===== src/rtl/imem_loader_pkg.sv =====
// -----------------------------------------------------------------------------
// imem_loader_pkg
// Shared definitions for the instruction-memory loader:
//   - INST_WIDTH          : instruction word width (fixed at 32, four bytes)
//   - DEFAULT_ADDR_WIDTH  : default word-address width of the instruction memory
//   - state_t             : loader state encoding (3 bits)
// -----------------------------------------------------------------------------
package imem_loader_pkg;

    localparam int INST_WIDTH         = 32;
    localparam int DEFAULT_ADDR_WIDTH = 18;

    typedef enum logic [2:0] {
        S_IDLE  = 3'd0,
        S_RECV  = 3'd1,
        S_WRITE = 3'd2,
        S_CHKRX = 3'd3,
        S_DONE  = 3'd4
    } state_t;

endpackage


===== src/rtl/imem_loader_byte_packer.sv =====
// -----------------------------------------------------------------------------
// imem_loader_byte_packer
// Little-endian 4-byte word assembler shared by payload and checksum reception.
// Byte index k (0..3) lands in bits [8k+7:8k]; the index wraps after the 4th byte.
// Ports:
//   clk, rst     : clock, synchronous active-high reset
//   i_clr        : hold index and partial word at zero
//   i_accept     : a byte is consumed this cycle
//   i_byte       : byte being consumed
//   o_word       : assembled word including the byte currently presented
//   o_complete   : the byte consumed this cycle completes a word
// -----------------------------------------------------------------------------
module imem_loader_byte_packer
    import imem_loader_pkg::*;
(
    input  logic                  clk,
    input  logic                  rst,
    input  logic                  i_clr,
    input  logic                  i_accept,
    input  logic [7:0]            i_byte,
    output logic [INST_WIDTH-1:0] o_word,
    output logic                  o_complete
);

    logic [1:0]            r_idx;
    logic [INST_WIDTH-1:0] r_word;

    // The word with the current byte merged in lets the parent register the
    // finished word on the same edge that consumes the last byte.
    always_comb begin
        o_word                     = r_word;
        o_word[{r_idx, 3'b000} +: 8] = i_byte;
    end

    assign o_complete = i_accept && (r_idx == 2'd3);

    always_ff @(posedge clk) begin
        if (rst || i_clr) begin
            r_idx  <= '0;
            r_word <= '0;
        end else if (i_accept) begin
            r_word <= o_word;
            r_idx  <= r_idx + 2'd1;
        end
    end

endmodule


===== src/rtl/imem_loader.sv =====
// -----------------------------------------------------------------------------
// imem_loader
// Loads a program image from a byte stream into instruction memory: assembles
// little-endian bytes into 32-bit words and writes one word per instruction,
// starting at word address BASE_WORD.
// Optional feature macro: IMEM_LOADER_CHECKSUM_EN -- when defined, a 4-byte
// little-endian checksum (sum of written words mod 2^32) follows the payload
// and chk_err reports a mismatch together with done.
// Ports:
//   clk, rst              : clock, synchronous active-high reset
//   start, len_words      : load request (sampled in IDLE) and word count
//   byte_in, byte_valid   : incoming stream
//   byte_ready            : byte accepted this cycle when byte_valid is high
//   mem_we/waddr/wdata    : instruction memory word write port
//   busy                  : high outside IDLE
//   done                  : one-cycle pulse at end of load
//   err                   : one-cycle pulse for a rejected start (out of range)
//   chk_err               : checksum mismatch, valid with done
// -----------------------------------------------------------------------------
module imem_loader
    import imem_loader_pkg::*;
#(
    parameter int INST_WIDTH_LENGTH = INST_WIDTH,
    parameter int ADDR_WIDTH        = DEFAULT_ADDR_WIDTH,
    parameter int BASE_WORD         = 0
) (
    input  logic                         clk,
    input  logic                         rst,
    input  logic                         start,
    input  logic [ADDR_WIDTH:0]          len_words,
    input  logic [7:0]                   byte_in,
    input  logic                         byte_valid,
    output logic                         byte_ready,
    output logic                         mem_we,
    output logic [ADDR_WIDTH-1:0]        mem_waddr,
    output logic [INST_WIDTH_LENGTH-1:0] mem_wdata,
    output logic                         busy,
    output logic                         done,
    output logic                         err,
    output logic                         chk_err
);

    localparam logic [ADDR_WIDTH+1:0] DEPTH  = (ADDR_WIDTH+2)'(1) << ADDR_WIDTH;
    localparam logic [ADDR_WIDTH+1:0] BASE_X = (ADDR_WIDTH+2)'(BASE_WORD);
    localparam logic [ADDR_WIDTH-1:0] BASE_A = ADDR_WIDTH'(BASE_WORD);

    state_t                 r_state;
    logic [ADDR_WIDTH:0]    r_len;
    logic [ADDR_WIDTH:0]    r_count;
    logic [ADDR_WIDTH-1:0]  r_waddr;
    logic [INST_WIDTH-1:0]  r_wdata;
    logic                   r_err;
`ifdef IMEM_LOADER_CHECKSUM_EN
    logic [INST_WIDTH-1:0]  r_sum;
    logic                   r_chk_err;
`endif

    logic                   w_accept;
    logic                   w_complete;
    logic [INST_WIDTH-1:0]  w_word;
    logic [ADDR_WIDTH+1:0]  w_end;
    logic                   w_reject;
    logic [ADDR_WIDTH:0]    w_count_inc;
    logic [ADDR_WIDTH-1:0]  w_addr;

    // Handshake outputs decode from state only: no path from byte_valid.
    assign byte_ready = (r_state == S_RECV) || (r_state == S_CHKRX);
    assign mem_we     = (r_state == S_WRITE);
    assign busy       = (r_state != S_IDLE);
    assign done       = (r_state == S_DONE);
    assign err        = r_err;
    assign mem_waddr  = r_waddr;
    assign mem_wdata  = r_wdata;
`ifdef IMEM_LOADER_CHECKSUM_EN
    assign chk_err    = r_chk_err;
`else
    assign chk_err    = 1'b0;
`endif

    assign w_accept    = byte_valid && byte_ready;
    // Extra headroom bit so the end address compare cannot overflow.
    assign w_end       = BASE_X + {1'b0, len_words};
    assign w_reject    = (w_end > DEPTH);
    assign w_count_inc = r_count + (ADDR_WIDTH+1)'(1);
    assign w_addr      = BASE_A + r_count[ADDR_WIDTH-1:0];

    imem_loader_byte_packer u_packer (
        .clk        (clk),
        .rst        (rst),
        .i_clr      (r_state == S_IDLE),
        .i_accept   (w_accept),
        .i_byte     (byte_in),
        .o_word     (w_word),
        .o_complete (w_complete)
    );

    always_ff @(posedge clk) begin
        if (rst) begin
            r_state   <= S_IDLE;
            r_len     <= '0;
            r_count   <= '0;
            r_waddr   <= '0;
            r_wdata   <= '0;
            r_err     <= 1'b0;
`ifdef IMEM_LOADER_CHECKSUM_EN
            r_sum     <= '0;
            r_chk_err <= 1'b0;
`endif
        end else begin
            r_err     <= 1'b0;
`ifdef IMEM_LOADER_CHECKSUM_EN
            r_chk_err <= 1'b0;
`endif
            case (r_state)
                S_IDLE: begin
                    if (start) begin
                        if (w_reject) begin
                            r_err <= 1'b1;
                        end else begin
                            r_len   <= len_words;
                            r_count <= '0;
`ifdef IMEM_LOADER_CHECKSUM_EN
                            r_sum   <= '0;
                            r_state <= (len_words == '0) ? S_CHKRX : S_RECV;
`else
                            r_state <= (len_words == '0) ? S_DONE : S_RECV;
`endif
                        end
                    end
                end
                S_RECV: begin
                    if (w_complete) begin
                        r_waddr <= w_addr;
                        r_wdata <= w_word;
`ifdef IMEM_LOADER_CHECKSUM_EN
                        r_sum   <= r_sum + w_word;
`endif
                        r_state <= S_WRITE;
                    end
                end
                S_WRITE: begin
                    r_count <= w_count_inc;
                    if (w_count_inc == r_len) begin
`ifdef IMEM_LOADER_CHECKSUM_EN
                        r_state <= S_CHKRX;
`else
                        r_state <= S_DONE;
`endif
                    end else begin
                        r_state <= S_RECV;
                    end
                end
`ifdef IMEM_LOADER_CHECKSUM_EN
                S_CHKRX: begin
                    if (w_complete) begin
                        r_chk_err <= (w_word != r_sum);
                        r_state   <= S_DONE;
                    end
                end
`endif
                S_DONE: begin
                    r_state <= S_IDLE;
                end
                default: begin
                    r_state <= S_IDLE;
                end
            endcase
        end
    end

endmodule


===== config.mk =====
export PLATFORM = asap7
export DESIGN_NAME = imem_loader
export DESIGN_NICKNAME = d
export VERILOG_FILES = /design/src/rtl/imem_loader_pkg.sv /design/src/rtl/imem_loader_byte_packer.sv /design/src/rtl/imem_loader.sv
export SDC_FILE = /design/constraint.sdc
export NUM_CORES = 1
export LEC_CHECK = 0
export ABC_AREA = 1
export BUFFER_PORTS_ARGS = -buffer_cell BUFx2_ASAP7_75t_R
export CORE_ASPECT_RATIO = 0.6
export CORE_MARGIN = 2
export CORE_UTILIZATION = 45
export CORNER = TC
export CTS_BUF_LIST = BUFx16f_ASAP7_75t_R
export DETAILED_ROUTE_END_ITERATION = 8
export PLACE_DENSITY = 0.7
export SLEW_MARGIN = 20
export SYNTH_ARGS = -nofsm -noshare
export SYNTH_HDL_FRONTEND = slang
export SYNTH_SLANG_ARGS = --single-unit

===== constraint.sdc =====
# times in ps, capacitances in fF
create_clock -name clk -period 455 [get_ports clk]
set_clock_uncertainty 20 [all_clocks]
set_input_delay 91 -clock clk [delete_from_list [all_inputs] [get_ports clk]]
set_output_delay 91 -clock clk [all_outputs]
set_load 1 [all_outputs]

Word-level counts from Yosys, hierarchy flattened

Cells that the tools add are included.

Memory bits (writable): 0
Bits of input ports: 31
Output and inout bits: 56
ROM bits: 0
Flip-flop bits (word level): 126
Bits in latches: 0
Memories: 0

Multiplexer cells: 11
Shift-type cells: 2
Equality and inequality tests: 9
Reduce and logical (&&, ||, !) cells: 13
Divide/modulo/power cells: 0
Bitwise operators: 3
Multipliers: 0
Add/sub/neg operators: 3
Order comparisons: 1

Operators with widths:

| cell                   | number |
|---|---|
| $mux 19                | 2 |
| $pmux 19 s2            | 1 |
| $bwmux 32              | 1 |
| $shift 8x7->32 const A | 1 |
| $shiftx 8x7->32        | 1 |
| $add 19x1->19 const B  | 1 |
| $eq 19x19->1           | 1 |
| $gt 19x19->1 const B   | 1 |
| $logic_not 19->1       | 1 |
| $mux 3                 | 5 |
| $pmux 3 s3             | 1 |
| $reduce_and 3->1       | 3 |
| $neg 5->7              | 1 |
| $eq 3x2->1 const B     | 2 |
| $ne 2x2->1 const B     | 2 |
| $eq 3x1->1 const B     | 1 |
| $eq 3x3->1 const B     | 1 |
| $logic_not 3->1        | 1 |
| $not 1->1              | 3 |
| $reduce_bool 3->1      | 1 |
| $reduce_or 3->1        | 1 |
| $add 2x1->2 const B    | 1 |
| $eq 2x2->1 const B     | 1 |
| $logic_and 1x1->1      | 2 |
| other kinds (5)        | 6 |

Longest topological paths before layout

Gate-level depths: netlist of run 1.

Word-level depth: 6
Gate-level depth with buffers: 14
Gate-level depth less buffers: 13

Cells and area by module

A second synthesis of run 1 with hierarchy kept.

Cell total of the unflattened synthesis: 875
Area, all modules: 104.830 sq um

Modules (own cells, without submodules):

| module                  | area each (sq um) | cells an instance | times used |
|---|---|---|---|
| imem_loader             | 73.264            | 615               | 1 |
| imem_loader_byte_packer | 31.566            | 260               | 1 |

Worst setup path after synthesis of run 1

No wires, ideal clock.

Kind: in2reg
From: in len_words[0]
To: reg r_count[16]
Data arrival time: 339.8 ps
Slack: 89.9 ps
Setup time: 5.4 ps
Buffers on the path: 1
Cell stages on the path: 9
Required time: 429.6 ps
Path through: OR4x1 -> OR3x1 -> OR3x1 -> NAND2x1 -> AND2x2 -> NOR2x1 -> BUFx2 -> AO21x1 -> AND2x2

Word-level cells in the longest chain between the ends: 3

RTL lines:

| item                              | line               | text |
|---|---|---|
| start: declaration                | imem_loader.sv:30  | `input logic [ADDR_WIDTH:0] len_words,` |
| $gt 19x19->1                      | imem_loader.sv:83  | `assign w_reject = (w_end > DEPTH);` |
| $ne 2x2->1 (no source line)       | n/a                |  |
| $reduce_and 3->1 (no source line) | n/a                |  |
| end signal: assignment            | imem_loader.sv:142 | `r_count <= w_count_inc;` |
| end: declaration                  | imem_loader.sv:49  | `logic [ADDR_WIDTH:0] r_count;` |

Every way passes these cells.
A chain may end at the register's enable or synchronous reset.

Final worst setup path of run 1

From: reg r_state[1]
To: out mem_we

Word-level cells in the longest chain between the ends: 1

RTL lines:

| item                     | line               | text |
|---|---|---|
| start: declaration       | imem_loader.sv:47  | `state_t r_state;` |
| start signal: assignment | imem_loader.sv:126 | `r_state <= (len_words == '0) ? S_DONE : S_RECV;` |
| $eq 3x2->1               | imem_loader.sv:68  | `assign mem_we = (r_state == S_WRITE);` |
| end: declaration         | imem_loader.sv:34  | `output logic mem_we,` |

Every way passes these cells.

==> key figures, run 1 <==
Power
  – Max VDD drop: about 3.7 mV
  – Combinational share of power: 0.081
  – Internal power: roughly 650 uW
  – Share of power burned in registers: 0.411
  – Switching share of power: 0.231
  – Lkg Pwr: roughly 0.11 uW
  – Power per standard cell area: ~7700 nW/um^2
  – Clk network pwr share: 0.509
  – Net Sw Power: roughly 200 uW

Synthesis
  – Post-synthesis cell type count: 27
  – Ys flop type: DFFHQNx1
  – Top-count cell post-synth: OA21x2
  – FF+latch count, synth: 126
  – Yosys warnings: 1
  – Register area share after synthesis: 0.385
  – Syn_nets: approximately 800
  – Commonest cells in the netlist: 131 x OA21x2, 126 x DFFHQNx1, 102 x INVx1
  – Async SR Flop Fraction: 0
  – Post-Syn Instances: 770
  – Mean area per synthesized cell: ~0.12 um^2
  – Post-synthesis cell area: between 90 and 100 um^2
  – Synth top area share: 0.385
  – Area leader, netlist: DFFHQNx1
  – Area contributors post-synth: DFFHQNx1 38%, OA21x2 14%, NAND2x1 7.5%

Clock network
  – Worst-path clk slew: around 11 ps
  – Num Clock Sinks: between 100 and 150
  – Setup Fix Bufs, Post-CTS: 0
  – CTS tree: done
  – TritonCTS buffer count: 17
  – Post-CTS resize count: 0
  – # hold bufs at CTS: 0
  – # H-tree levels: 4
  – Maximum clock path buffer count: 2
  – Clock Tree Root: BUFx16f
  – Clk Latency, worst-skew pair: between 60 and 70 ps

Global routing
  – Remaining global-route overflow: 0
  – First-pass GRT wire length: 3210 um
  – Largest net degree at the start of global routing: 50
  – Vias in the first global route: ~5,800
  – GRT Overall Usage: 0.0736

Critical path
  – CP endpoint kind: output pin
  – R2R depth: 12
  – Setup crit start: r_state[1]
  – Worst R2R End: r_state[0]
  – Crit path kind: flip-flop to output pin
  – CP endpoint: mem_we
  – CP arrival: about 270 ps
  – CP startpoint kind: flip-flop
  – Worst flop-to-flop path startpoint: r_count[4]
  – Worst Path Max Fanout: 11
  – Reg2reg setup slack: between 70 and 80 ps
  – Data required, critical path: ~340 ps

Min path
  – Path type of the worst min-delay path: flip-flop to flip-flop

Placement
  – Port Buf Inserts: 85
  – Dpl ws: approximately 46 ps
  – Dpl hpwl: 1580 um
  – GP Congestion: approximately 0.56

Die
  – Chip height: 15.3 um
  – Top Ports: 87
  – Die Width: approximately 23 um
  – Die footprint: 349 um^2
  – CORE AREA: between 200 and 250 um^2
  – Row cnt: a little over 40
  – Initial Util: 0.460

Layout
  – Share of layout cells above drive strength 1: 0.410
  – Storage cell area: approximately 37 um^2
  – Fill count: 1,073
  – Layout area overhead: 13.9%
  – NumNets Final: roughly 900
  – Area of the multi-input gates: 51.0 um^2
  – Antenna fix cells: 0

STA
  – Fmax: about 2600 MHz
  – Final WS setup: slightly above 70 ps
  – Slew Limit Headroom: 0.359
  – RSZ-0062 raised after global routing: no
  – Max Transition Viols Final: 0
  – Hold Slack: 33.8 ps
  – Final hold vios: 0
  – Worst Tran Pin Value: between 200 and 250 ps
  – Final setup viols: 0
  – Final worst-path cycle share: 0.845
  – Min cycle time layout: 385 ps
  – Setup TNS Final: 0 ps

Drt
  – M2 WL: about 1000 um
  – Post-route DRC violation count: 0
  – M3 Routed Length: between 700 and 800 um
  – DR WL/cell: approximately 2.3 um
  – Drt via density: between 7 and 8
  – Detailed Route Iter0 Violations: 150
  – M4 Wirelength: approximately 220 um
  – First-pass DRT Iterations: 4
  – Antenna viol nets, final: 0
  – Post-Route WL: around 2100 um
  – Routed via count: around 6,700

Job
  – Max-cap violations: 0

Run status
  – Status: finished, final reports clean
## worst max-delay path, cell delays in order, from the launching register on
cell and delay, ps:
DFFHQNx1 63, INVx1 19, AND3x1 63, BUFx3 43
BUFx2 24
## cell usage in the layout (no fill, tap or decap)
cell	Yosys	layout
OA21x2	131	131
DFFHQNx1	126	126
INVx1	102	102
BUFx2	41	85
NAND2x1	82	82
NOR2x1	58	58
AO21x1	37	37
OA211x2	35	35
AND2x2	32	32
OAI21x1	29	29
AOI21x1	22	22
AND3x1	19	19
BUFx16f	0	18
XOR2x2	16	16
NAND3x1	12	12
INVx2	1	11
BUFx6f	1	6
BUFx3	0	6
NOR3x1	5	5
OR4x1	4	4
OR3x1	4	4
NAND2x2	4	4
NOR2x2	3	3
INVx3	0	2
OR2x2	1	1
XOR2x1	1	1
AOI211x1	1	1
AND4x1	1	1
TIELOx1	1	1
## through the flow
| step | power (uW) | cells | cell area [um^2] | utilization |
|---|---|---|---|---|
| floorplan | 406 | 770 | 95.5 | - |
| global placement | 420 | 906 | 102 | 0.493 |
| detailed placement | 421 | 906 | 102 | 0.493 |
| CTS | 843 | 936 | 109 | 0.524 |
| global route | 858 | 936 | 109 | 0.524 |
| finish | 840 | 936 | 109 | 0.524 |
## final cells by class
class / instances / share of cell area
Sequential cell: 126 / 0.338
Tie cell: 1 / 0.000402
Multi-Input combinational cell: 497 / 0.469
Clock buffer: 18 / 0.0531
Tap cell: 82 / 0.0220
Inverter: 103 / 0.0418
Timing Repair Buffer: 97 / 0.0698
Clock inverter: 12 / 0.00644
## cell families after synthesis
group	share of synthesized area
other	0.000458
flip-flops	0.385
XOR/XNOR	0.0287
AND/OR/NAND/NOR	0.224
AO/OA/AOI/OAI	0.281
buffers and inverters	0.0814
## per-layer routing
layer / up-vias / GRT usage / part of all wire
M1: 2656 / - / -
M2: 3586 / 0.202 / 0.49
M3: 355 / 0.109 / 0.37
M4: 62 / 0.0284 / 0.10
M5: 0 / 0.0240 / 0.033
M6: 0 / 0 / 0
M7: - / 0 / 0
## sequential cells by signal (all words and copies together) (netlist names)
| signal | cells |
|---|---|
| r_state | 3 |
| r_len | 19 |
| err | 1 |
| u_packer.r_idx | 2 |
| r_count | 19 |
| mem_wdata | 32 |
| u_packer.r_word | 32 |
| mem_waddr | 18 |
## power by group through the flow
stage / Combinational (uW) / Clock [uW] / Sequential [uW]
2_1_floorplan: 53.7 / 0 / 352
3_3_place_gp: 67.1 / 0 / 353
3_5_place_dp: 67.5 / 0 / 353
4_1_cts: 67.9 / 430 / 345
5_1_grt: 71.7 / 441 / 345
6_report: 67.6 / 427 / 345
## worst min path at each step
stage,end,slack (ps),start,depth (start not counted)
2_1_floorplan,mem_waddr[0],31,mem_waddr[0],1
5_1_grt,mem_waddr[0],35,mem_waddr[0],1
3_3_place_gp,mem_waddr[14],33,mem_waddr[14],1
6_report,mem_waddr[0],34,mem_waddr[0],1
3_5_place_dp,mem_waddr[1],34,mem_waddr[1],1
4_1_cts,r_len[9],32,len_words[9],3
Note: power is estimated with default switching activity, not from simulation.
==> inputs of run 2 (changes only) <==
- clock period: 455 -> 400 ps (I/O delays scaled with it)
==> run 2 against run 1 <==
Compared with the run above: non-clock buffer count is 12 higher; total power up 12%; cell area up 0.72%; count of clock-buffer cells in the layout decreased by 1; combinational power up 14%; sequential power up 14%; clock power grew 11%; routed wire length is 0.52% higher; cell count increased by 1.5%; setup slack got worse by 43 ps; critical path type is now flip-flop to flip-flop; critical endpoint is now r_state[0]; largest power group unchanged.
==> key figures, run 2 (same netlist as run 1, synthesis figures left out) <==
Run status
  – Status: finished, final reports clean

Clock network
  – Setup Fix Bufs, Post-CTS: 0 (unchanged)
  – CTS tree: done
  – Maximum clock path buffer count: 2 (unchanged)
  – Worst-path clk slew: 11 ps (about the same)
  – # hold bufs at CTS: 0 (unchanged)
  – TritonCTS buffer count: 17 (unchanged)
  – Clk Latency, worst-skew pair: 60 ps (about the same)
  – Num Clock Sinks: 126 (unchanged)
  – # H-tree levels: 4 (unchanged)
  – Post-CTS resize count: 0 (unchanged)
  – Clock Tree Root: BUFx16f

Drt
  – Post-Route WL: 2120 um (+0.52%)
  – Antenna viol nets, final: 0 (unchanged)
  – Detailed Route Iter0 Violations: 73 (-51%)
  – First-pass DRT Iterations: 4 (unchanged)
  – Post-route DRC violation count: 0 (unchanged)
  – DR WL/cell: 2.23 um (-0.96%)
  – Drt via density: 7.05 (-0.88%)
  – Routed via count: 6,699 (+0.60%)

Die
  – Chip height: 15.3 um (unchanged)
  – Die Width: 22.8 um (unchanged)
  – Initial Util: 0.460 (unchanged)
  – Row cnt: 41 (unchanged)
  – Top Ports: 87 (unchanged)
  – Die footprint: 349 um^2 (unchanged)
  – CORE AREA: 207 um^2 (unchanged)

Min path
  – Worst Hold Depth: 3 (+2)
  – Path type of the worst min-delay path: input port to flip-flop
  – Worst hold start: len_words[14]
  – WHS Endpoint: r_len[14]

Critical path
  – Reg2reg setup slack: 27 ps (-46 ps)
  – Worst R2R End: r_state[0]
  – Worst Path Max Fanout: 6 (-5)
  – R2R depth: 11 (-1)
  – Data required, critical path: 422 ps (+78 ps)
  – Worst flop-to-flop path startpoint: r_count[6]
  – CP startpoint kind: flip-flop
  – Crit path kind: flip-flop to flip-flop
  – CP endpoint kind: flip-flop
  – CP arrival: 394 ps (+120 ps)

Placement
  – Dpl cell area: 103 um^2 (+0.91%)
  – Dpl hpwl: 1580 um (+0.25%)
  – GP Congestion: 0.574 (+1.6%)
  – Port Buf Inserts: 85 (unchanged)

Global routing
  – Largest net degree at the start of global routing: 88 (+76%)
  – First-pass GRT wire length: 3250 um (+1.2%)
  – GRT Overall Usage: 0.0745 (+0.000854)
  – Vias in the first global route: 5,872 (+1.4%)
  – Remaining global-route overflow: 0 (unchanged)

Layout
  – Most common cell after layout, fill and taps aside: OA21x2
  – Most frequent cells in the layout: 131 x OA21x2, 126 x DFFHQNx1, 102 x INVx1
  – Fin util: 0.528 (+0.00379)
  – Final design instance area without fill: 110 um^2 (+0.72%)
  – NumNets Final: 886 (+1.4%)
  – Share of layout cells above drive strength 1: 0.419 (+0.00952)
  – Layout area overhead: 14.7%
  – Antenna fix cells: 0 (unchanged)

Power
  – Final Power: 943 uW (+12%)
  – Lkg Pwr: 0.112 uW (+1.5%)
  – Power per standard cell area: 8610 nW/um^2 (+11%)
  – Max VDD drop: 4.26 mV (+15%)

STA
  – Setup TNS Final: 0 ps (unchanged)
  – Fmax: 2680 MHz
  – Final hold vios: 0 (unchanged)
  – Worst Tran Pin Value: 187 ps (-18.7 ps)
  – Max Transition Viols Final: 0 (unchanged)
  – RSZ-0062 raised after global routing: no
  – Hold Slack: 26.6 ps (-7.17 ps)
  – Final setup viols: 0 (unchanged)
  – Final worst-path cycle share: 0.931
  – Min cycle time layout: ~370 ps
  – Slew Limit Headroom: 0.417 (+0.0583)

Job
  – Max-cap violations: 0 (unchanged)
-- run 2: cell types whose count changed in the layout (fill, tap and decap cells not counted) --
cell / delta
BUFx6f: -2
BUFx3: +14
BUFx16f: -1
INVx2: +3
-- run 2: final cells by class --
class | instances | area, um^2
Fill cell | 1112 | 97.9
Multi-Input combinational cell | 497 | 51.0
Sequential cell | 126 | 36.7
Timing Repair Buffer | 109 | 8.53
Clock buffer | 17 | 5.45
Inverter | 103 | 4.55
Tap cell | 82 | 2.39
Clock inverter | 15 | 0.875
Tie cell | 1 | 0.0437
-- run 2: worst max path at each step --
stage                 end         start  cells after the start  slack [ps]
2_1_floorplan  r_state[0]    r_count[1]                     12          38
3_3_place_gp    r_len[14]  len_words[8]                     11          18
3_5_place_dp     r_len[3]  len_words[8]                     11          13
4_1_cts            mem_we    r_state[1]                      4          24
5_1_grt        r_state[0]    r_count[6]                     11           8
6_report       r_state[0]    r_count[6]                     11          27
-- run 2: through the flow --
stage | setup slack, ps | instances
floorplan | 37.9 | 770
global placement | 17.8 | 918
detailed placement | 13.4 | 918
CTS | 24.3 | 950
global route | 8.39 | 950
finish | 27.5 | 950
-- run 2: metal layers --
layer	wire length (um)	global-route usage	vias up
M1	-	-	2683
M7	0	0	-
M4	212	0.0300	70
M6	0	0	0
M3	784	0.113	332
M5	62	0.0224	0
M2	1060	0.203	3614
-- run 2: where the power goes --
group | internal, uW | switching, uW | leakage, uW
Clock | 298 | 175 | 0.00946
Sequential | 387 | 5.97 | 0.0277
Combinational | 34.8 | 42.1 | 0.0746
-- run 2: critical path, stage by stage, from the launching register on --
cell	delay (ps)
DFFHQNx1	70
NOR2x1	30
NAND2x1	35
NOR2x1	30
NAND2x2	28
XOR2x2	36
XOR2x1	26
NAND2x1	15
NOR2x1	19
AOI21x1	17
OAI21x1	14
AOI21x1	13
==> inputs of run 3 (changes only) <==
- CTS_BUF_LIST: BUFx16f_ASAP7_75t_R -> BUFx8_ASAP7_75t_R
==> run 3 against run 2 <==
Compared with the run above: fmax fell by 0.80%; die area stayed put; total power is 12% lower; sequential share of layout area up 0.44 points; critical path depth down 7; setup slack got worse by 3.0 ps; critical path type is now flip-flop to output pin; largest cell class unchanged; highest routed layer unchanged.
==> key figures, run 3 (same netlist as run 1, synthesis figures left out) <==
Run status
  – Status: finished, final reports clean

Layout
  – Share of layout cells above drive strength 1: 0.419 (unchanged)
  – NumNets Final: 886 (unchanged)
  – Antenna fix cells: 0 (unchanged)
  – Most common cell after layout, fill and taps aside: OA21x2
  – Most frequent cells in the layout: 131 x OA21x2, 126 x DFFHQNx1, 102 x INVx1
  – Layout area overhead: 13.2%
  – Fin util: 0.521 (-0.00689)
  – Final design instance area without fill: 108 um^2 (-1.3%)

Clock network
  – Clk Latency, worst-skew pair: 62 ps (+2 ps)
  – Clock Tree Root: BUFx8
  – CTS tree: done
  – Post-CTS resize count: 0 (unchanged)
  – Maximum clock path buffer count: 2 (unchanged)
  – Setup Fix Bufs, Post-CTS: 0 (unchanged)
  – TritonCTS buffer count: 17 (unchanged)
  – Num Clock Sinks: 126 (unchanged)
  – # H-tree levels: 4 (unchanged)
  – # hold bufs at CTS: 0 (unchanged)
  – Worst-path clk slew: 15 ps (+4 ps)

Job
  – Max-cap violations: 0 (unchanged)

Die
  – Die footprint: 349 um^2 (unchanged)
  – CORE AREA: 207 um^2 (unchanged)
  – Row cnt: 41 (unchanged)
  – Top Ports: 87 (unchanged)
  – Initial Util: 0.460 (unchanged)
  – Die Width: 22.8 um (unchanged)
  – Chip height: 15.3 um (unchanged)

Critical path
  – Data required, critical path: 300 ps (-122 ps)
  – CP arrival: 276 ps (-119 ps)
  – CP max stage cell: DFFHQNx1
  – Crit path kind: flip-flop to output pin
  – R2R depth: 11 (unchanged)
  – Cell count along the critical path: 4 (-7)
  – CP startpoint kind: flip-flop
  – CP endpoint kind: output pin
  – Crit path buffers/inverters: 3 (+3)
  – CP max stage delay: 63 ps (-7 ps)
  – Worst Path Max Fanout: 10 (+4)
  – Worst path cell trace: INVx1 -> AND3x1 -> BUFx3 -> BUFx2
  – Crit-path leading delay family: buffers and inverters

STA
  – Slew Limit Headroom: 0.467 (+0.0500)
  – Final hold vios: 0 (unchanged)
  – Min cycle time layout: 376 ps (+3.02 ps)
  – RSZ-0062 raised after global routing: no
  – Final worst-path cycle share: 0.939 (+0.00754)
  – Worst Tran Pin Value: 171 ps (-16.0 ps)
  – Setup TNS Final: 0 ps (unchanged)
  – Fmax: 2660 MHz (-0.80%)
  – Max Transition Viols Final: 0 (unchanged)
  – Final setup viols: 0 (unchanged)

Min path
  – Worst Hold Depth: 3 (unchanged)
  – Path type of the worst min-delay path: input port to flip-flop

Placement
  – Port Buf Inserts: 85 (unchanged)
  – Dpl cell area: 103 um^2 (unchanged)
  – GP Congestion: 0.574 (unchanged)
  – Dpl hpwl: 1580 um (unchanged)

Global routing
  – Vias in the first global route: 5,895 (+0.39%)
  – First-pass GRT wire length: 3260 um (+0.15%)
  – Largest net degree at the start of global routing: 88 (unchanged)
  – GRT Overall Usage: 0.0748 (+0.000273)
  – Remaining global-route overflow: 0 (unchanged)

Power
  – Power per standard cell area: 7690 nW/um^2 (-11%)
  – Final Power: 831 uW (-12%)
  – Max VDD drop: 2.17 mV (-49%)
  – Lkg Pwr: 0.109 uW (-2.6%)

Drt
  – M4 Wirelength: 210 um (-0.94%)
  – Detailed Route Iter0 Violations: 82 (+12%)
  – M3 Routed Length: 798 um (+1.8%)
  – Drt via density: 7.10 (+0.64%)
  – Antenna viol nets, final: 0 (unchanged)
  – First-pass DRT Iterations: 4 (unchanged)
  – DR WL/cell: 2.24 um (+0.57%)
  – M2 WL: 1060 um (unchanged)
  – Post-route DRC violation count: 0 (unchanged)
  – Routed via count: 6,742 (+0.64%)
  – Post-Route WL: 2130 um (+0.57%)
run 3: cell count changes in the layout (fill, tap and decap cells not counted), sizes merged:
cell  change
BUF       +9
INV       -9
run 3: area by class of cell:
class / instances / area (um^2)
Inverter: 103 / 4.55
Fill cell: 1121 / 99.3
Tie cell: 1 / 0.0437
Clock buffer: 26 / 4.55
Tap cell: 82 / 2.39
Multi-Input combinational cell: 497 / 51.0
Clock inverter: 6 / 0.350
Timing Repair Buffer: 109 / 8.53
Sequential cell: 126 / 36.7
run 3: worst paths after layout:
check	start	to	slack (ps)
setup / recovery	r_state[1]	mem_we	24
hold / removal	len_words[12]	r_len[12]	22
setup reg to reg	r_count[6]	r_state[0]	30
hold reg to reg	mem_waddr[14]	mem_waddr[14]	33
run 3: stage by stage:
step	hold slack, ps	std cells	worst slack, ps
after floorplan	31.4	770	37.9
after global placement	33.2	918	17.8
after detailed placement	33.5	918	13.4
after CTS	19.3	950	20.5
after global routing	17.1	950	8.64
final	22.4	950	24.5
run 3: layer usage:
| layer | GRT usage | vias to the layer above | share of wire |
|---|---|---|---|
| M1 | - | 2683 | - |
| M2 | 0.203 | 3625 | 0.50 |
| M3 | 0.113 | 360 | 0.37 |
| M4 | 0.0320 | 74 | 0.099 |
| M5 | 0.0210 | 0 | 0.029 |
| M6 | 0 | 0 | 0 |
| M7 | 0 | - | 0 |
run 3: report_power, final:
group | internal, uW | switching, uW
logic | 34.7 | 42.3
registers | 384 | 5.97
clock network | 222 | 142
run 3: worst min-delay path, cell delays in order:
cell	delay, ps
BUFx2	17
OAI21x1	12
AOI21x1	9
